**config.mk**
```make
export PLATFORM = asap7
export DESIGN_NAME = handshaking_slave
export DESIGN_NICKNAME = d
export VERILOG_FILES = /design/src/rtl/handshaking_slave.sv
export SDC_FILE = /design/constraint.sdc
export NUM_CORES = 1
export LEC_CHECK = 0
export BUFFER_PORTS_ARGS = -buffer_cell BUFx4_ASAP7_75t_R
export CAP_MARGIN = 20
export CORE_ASPECT_RATIO = 0.75
export CORE_MARGIN = 2
export CORE_UTILIZATION = 56
export CORNER = TC
export DETAILED_ROUTE_END_ITERATION = 6
export PLACE_DENSITY = 0.76
export SETUP_SLACK_MARGIN = 40.0
export SYNTH_ARGS = -nofsm -noshare
export SYNTH_HDL_FRONTEND = slang
export SYNTH_SLANG_ARGS = --single-unit
export TNS_END_PERCENT = 5
```
**constraint.sdc**
```tcl
# times in ps, capacitances in fF
create_clock -name clk -period 780 [get_ports clk]
set_input_delay 39 -clock clk [delete_from_list [all_inputs] [get_ports clk]]
set_output_delay 39 -clock clk [all_outputs]
set_load 1 [all_outputs]
```
**src/rtl/handshaking_slave.sv**
```systemverilog
// Receiving end of a valid/ready link: FIFO buffering, in-order
// re-presentation downstream, and a sticky upstream protocol monitor.
module handshaking_slave #(
  parameter int DATA_WIDTH = 8,
  parameter int DEPTH      = 4,
  parameter int CNT_WIDTH  = 16
) (
  input  logic                    clk,
  input  logic                    rst,
  input  logic [DATA_WIDTH-1:0]   data_in,
  input  logic                    valid_in,
  output logic                    ready_out,
  output logic [DATA_WIDTH-1:0]   data_out,
  output logic                    valid_out,
  input  logic                    ready_in,
  output logic [$clog2(DEPTH):0]  level,
  output logic [CNT_WIDTH-1:0]    beat_count,
  output logic                    protocol_err
);

  localparam int AW = $clog2(DEPTH);
  localparam logic [AW:0] FULL = (AW+1)'(DEPTH);

  typedef enum logic {
    S_IDLE,
    S_WAIT
  } chk_state_e;

  logic [DATA_WIDTH-1:0] mem_q [DEPTH];
  logic [AW-1:0]         wr_ptr_q, wr_ptr_d;
  logic [AW-1:0]         rd_ptr_q, rd_ptr_d;
  logic [AW:0]           level_q, level_d;
  logic [CNT_WIDTH-1:0]  cnt_q, cnt_d;
  logic                  not_full;
  logic                  push, pop;

  chk_state_e            state_q;
  logic [DATA_WIDTH-1:0] hold_q;
  logic                  err_q;

  // Internal logic uses not_full; rst only gates the visible ready.
  assign not_full  = (level_q != FULL);
  assign ready_out = rst & not_full;
  assign valid_out = (level_q != '0);
  assign push      = valid_in & not_full;
  assign pop       = valid_out & ready_in;
  assign data_out  = valid_out ? mem_q[rd_ptr_q] : '0;

  assign level        = level_q;
  assign beat_count   = cnt_q;
  assign protocol_err = err_q;

  always_comb begin
    wr_ptr_d = wr_ptr_q;
    rd_ptr_d = rd_ptr_q;
    level_d  = level_q;
    cnt_d    = cnt_q;
    if (push) begin
      wr_ptr_d = wr_ptr_q + 1'b1;
      cnt_d    = cnt_q + 1'b1;
    end
    if (pop) begin
      rd_ptr_d = rd_ptr_q + 1'b1;
    end
    unique case ({push, pop})
      2'b10:   level_d = level_q + 1'b1;
      2'b01:   level_d = level_q - 1'b1;
      default: level_d = level_q;
    endcase
  end

  always_ff @(posedge clk or negedge rst) begin
    if (!rst) begin
      wr_ptr_q <= '0;
      rd_ptr_q <= '0;
      level_q  <= '0;
      cnt_q    <= '0;
    end else begin
      wr_ptr_q <= wr_ptr_d;
      rd_ptr_q <= rd_ptr_d;
      level_q  <= level_d;
      cnt_q    <= cnt_d;
    end
  end

  always_ff @(posedge clk or negedge rst) begin
    if (!rst) begin
      for (int i = 0; i < DEPTH; i++) mem_q[i] <= '0;
    end else if (push) begin
      mem_q[wr_ptr_q] <= data_in;
    end
  end

  // A stalled beat must stay valid with stable data until accepted.
  always_ff @(posedge clk or negedge rst) begin
    if (!rst) begin
      state_q <= S_IDLE;
      hold_q  <= '0;
      err_q   <= 1'b0;
    end else begin
      unique case (state_q)
        S_IDLE: begin
          if (valid_in && !not_full) begin
            state_q <= S_WAIT;
            hold_q  <= data_in;
          end
        end
        S_WAIT: begin
          if (!valid_in || (data_in != hold_q)) begin
            err_q   <= 1'b1;
            state_q <= S_IDLE;
          end else if (not_full) begin
            state_q <= S_IDLE;
          end
        end
      endcase
    end
  end

endmodule

```
==> summary by stage <==
Critical path
The startpoint of the most critical register-to-register path is wr_ptr_q[1]$_DFFE_PN0P_. In this run the worst path has a maximum fanout of 18. Broken down by cell family, the worst path's largest delay share belongs to flip-flops. On the worst path, the slowest cell contributes a delay of 125 ps. The critical path launch point type is a register. On the critical path, the stage with the largest delay is an instance of DFFASRHQNx1.

Data arrives at the worst endpoint at 377 ps. STA classifies the critical path endpoint as an output port. Walking the worst path, the cells encountered are INVx2, NAND2x1, OA211x2, OA21x2, BUFx4. Together, buffers and inverters on the worst path number 2. The type of the worst setup path is register to output port.

For the worst setup path, the data required time is 741 ps. The critical path starts at rd_ptr_q[0]$_DFFE_PN0P_.

Routing
For this block, wires on M2 add up to 358 um. The routed via count divided by cell count is 6.73. After detailed routing, the total wire length is 916 um. The DRC violation total after the first TritonRoute iteration is 105. After detailed routing, the M3 layer carries 419 um of wire. The final route contains 3333 vias. The remaining number of nets flagged by the antenna check after routing is 0. For this run, design rule violations remaining after detail routing come to 0. Signal routing reaches up to M5.

Wire segments on M4 add up to 113 um in the final route. The first TritonRoute pass finished after 4 iterations. The average detailed-routed wire length per instance is 1.85 um.

Clock network
Hold repair after CTS inserted 0 buffers. The clock reaches the later pin of the worst-skew pair after 61 ps. The number of clock buffers added by TritonCTS is 9.

The clock sink count is 65. Buffers added to address setup during post-CTS repair amount to 0. The number of levels the H-tree was split into is 3. The maximum clock path buffer count is 2. In this run the clock root is driven by a BUFx4. The CTS tree is built. The post-cts gate resize count is 0. After clock tree synthesis, the clock-pin slew on the worst setup and hold paths is 21 ps.

Timing
The hold violation total from the final report is 2. Setup repair after global routing left no endpoint under its margin. Dividing the final minimum period by the clock period gives 53.4%. Static timing analysis puts the maximum clock frequency at 2.40 GHz.

Setup total negative slack on the finished layout was measured at 0 ps. Across the routed clock network, the largest skew measured is 4.41 ps. The final setup violation count is 0. The minimum clock period after layout is 416 ps. The number of max-slew violations in the final report is 0.

The post-layout worst setup margin is 364 ps. The pin slew with the least headroom to its limit is 184 ps. Across all hold checks on the routed design, the worst slack comes to -0.492 ps.

Headroom to the max-slew limit came out at 42.6%.

Placed design
The number of input and output port buffers inserted is 41. Detailed placement finished with a half-perimeter wire length of 679 um. The minimum setup slack after placement is 421 ps.

Routability-driven placement finished with a final weighted congestion of 0.559.

Layout
Cells with a size suffix above 1 make up 29.7% of the layout. The layout net count is 445. The area growth from synthesis to layout is 17.8%. 0 antenna diodes ended up in the layout. In the layout the commonest cells are DFFASRHQNx1 (65), TIEHIx1 (65), INVx1 (50), BUFx4 (50), AO21x1 (34).

Floorplanning
The standard-cell row count is 29. The initial standard-cell utilization of the core is 58.8%. The floorplan step defined a die boundary enclosing 182 um^2.

The width of the die is 14.9 um. The core region is 85.0 um^2. The top-level I/O count is 42. From bottom edge to top edge, the die measures 12.2 um.

Yosys
The synthesized area divided by synthesized cell count is 0.150 um^2. After synthesis, the cell types taking the most area are DFFASRHQNx1 (49%), AO21x1 (6.0%), AND3x1 (4.9%). The count of state elements after synthesis is 65. The number of synthesis warnings is 1. Summed over all instances, the cell type with the most area after synthesis is DFFASRHQNx1. After synthesis, the largest area contributor takes up 49.3% of total cell area. The synthesized netlist cell count is 334. After synthesis the cells add up to 50.0 um^2.

The netlist uses 32 different library cells. The sequential-to-total area share from yosys stat is 49.3%.

Global route
Entering global routing, the biggest net connects 67 pins. The number of global-route vias before repair is 2958. The global-route usage over all layers is 6.23%. The wire length of the first global-routing pass is 1.50 mm. The remaining global-route overflow is 0.

Power and ir drop
The combinational cell fraction of total power is 45.9%. Registers are responsible for 39.6% of the overall power. For this design the static power due to leakage is 37.8 nW.

Cell internal power was estimated by the tool at 0.000336 W. The power per standard cell area is 8790 mW/mm^2. The clock network power share is 14.5%. The worst vdd rail ir drop is 0.00386 V. Net switching is 35.1% of the power. For this design the total switching power over the nets is 0.000181 W.

Worst hold path
The min-delay analysis places its worst path in the category input pin to asynchronous set/reset pin.

Flow run
The max-capacitance violation count is 0.

Status
The checks that failed: hold timing. The run finished, with violations left.
-- layout make-up --
type	instances	area (um^2)
Tap cell	58	1.69
Timing Repair Buffer	41	4.18
Fill cell	466	26.1
Clock inverter	1	0.0729
Multi-Input combinational cell	199	21.4
Inverter	52	2.30
Sequential cell	65	24.6
Clock buffer	14	1.75
Tie cell	65	2.84
-- flip-flops by register name, summed over array words and instances, names as in the netlist --
signal	flops
beat_count	16
hold_q	8
level	3
mem_q	32
protocol_err	1
rd_ptr_q	2
state_q	1
wr_ptr_q	2
-- cells in the mapped netlist (all sizes together) --
cell type and instances:
AO21 34, TIEHI 1, INV 52, AND3 28, OR3 8, DFFASRHQN 65
XOR2 8, NAND3 1, NOR2 2, OA211 18, AOI21 8, BUF 17
OR4 8, OA21 19, AO211 1, AND4 1, AND2 6, XNOR2 20
AOI22 1, AO222 1, AO32 1, NAND2 28, OAI21 2, AND5 1
OR5 3
-- power groups by stage --
stage                     Sequential (W)   Clock, W  Combinational, W
after floorplan                 0.000189          0          0.000201
after global placement          0.000206          0          0.000235
after detailed placement        0.000207          0          0.000238
after CTS                       0.000205  0.0000759          0.000239
after global routing            0.000208  0.0000790          0.000251
final                           0.000205  0.0000750          0.000237
-- routing by layer --
layer	global-route usage [%]	vias up
M1	-	1236
M2	15.0	1838
M3	11.4	228
M4	2.78	31
M5	1.40	0
M6	0	0
M7	0	-
-- worst register-to-register path: cells and delay by family, from the launching register on --
family          cells  stage delay, ps
buf+inv             1             106
compound gates      1              32
flops               1             137
simple gates        1              77
-- cells by family (layout without fill, tap and decap cells) --
| group | after synthesis | after routing | synth area share, % |
|---|---|---|---|
| simple gates | 86 | 86 | 15.9 |
| xor+xnor | 28 | 28 | 9.16 |
| buf+inv | 69 | 108 | 7.79 |
| compound gates | 85 | 85 | 17.7 |
| other cells | 1 | 65 | 0.0875 |
| flops | 65 | 65 | 49.3 |
-- per-stage QoR --
step | std cells | utilization, % | power, W | hold WS [ps] | area, um^2
after global routing | 495 | 69.3 | 0.000538 | 0.0117 | 58.9
after global placement | 480 | 67.1 | 0.000442 | 59.9 | 57.1
after floorplan | 398 | - | 0.000389 | 17.8 | 52.8
after CTS | 495 | 69.3 | 0.000520 | 4.92 | 58.9
after detailed placement | 480 | 67.1 | 0.000445 | 60.1 | 57.1
final | 495 | 69.3 | 0.000517 | -0.492 | 58.9
-- worst paths after layout --
| kind | slack [ps] | depth (start not counted) | to |
|---|---|---|---|
| max in group asynchronous | 731 | 1 | mem_q[26]$_DFFE_PN0P_ |
| min in group clk | 10 | 2 | mem_q[19]$_DFFE_PN0P_ |
| worst min-delay path | -0.5 | 1 | beat_count[12]$_DFFE_PN0P_ |
| worst max register to register | 410 | 3 | mem_q[8]$_DFFE_PN0P_ |
| worst max-delay path | 364 | 5 | data_out[7] |
| worst min register to register | 54 | 1 | protocol_err$_DFFE_PN0P_ |
Power figures use the tool's default switching activity.
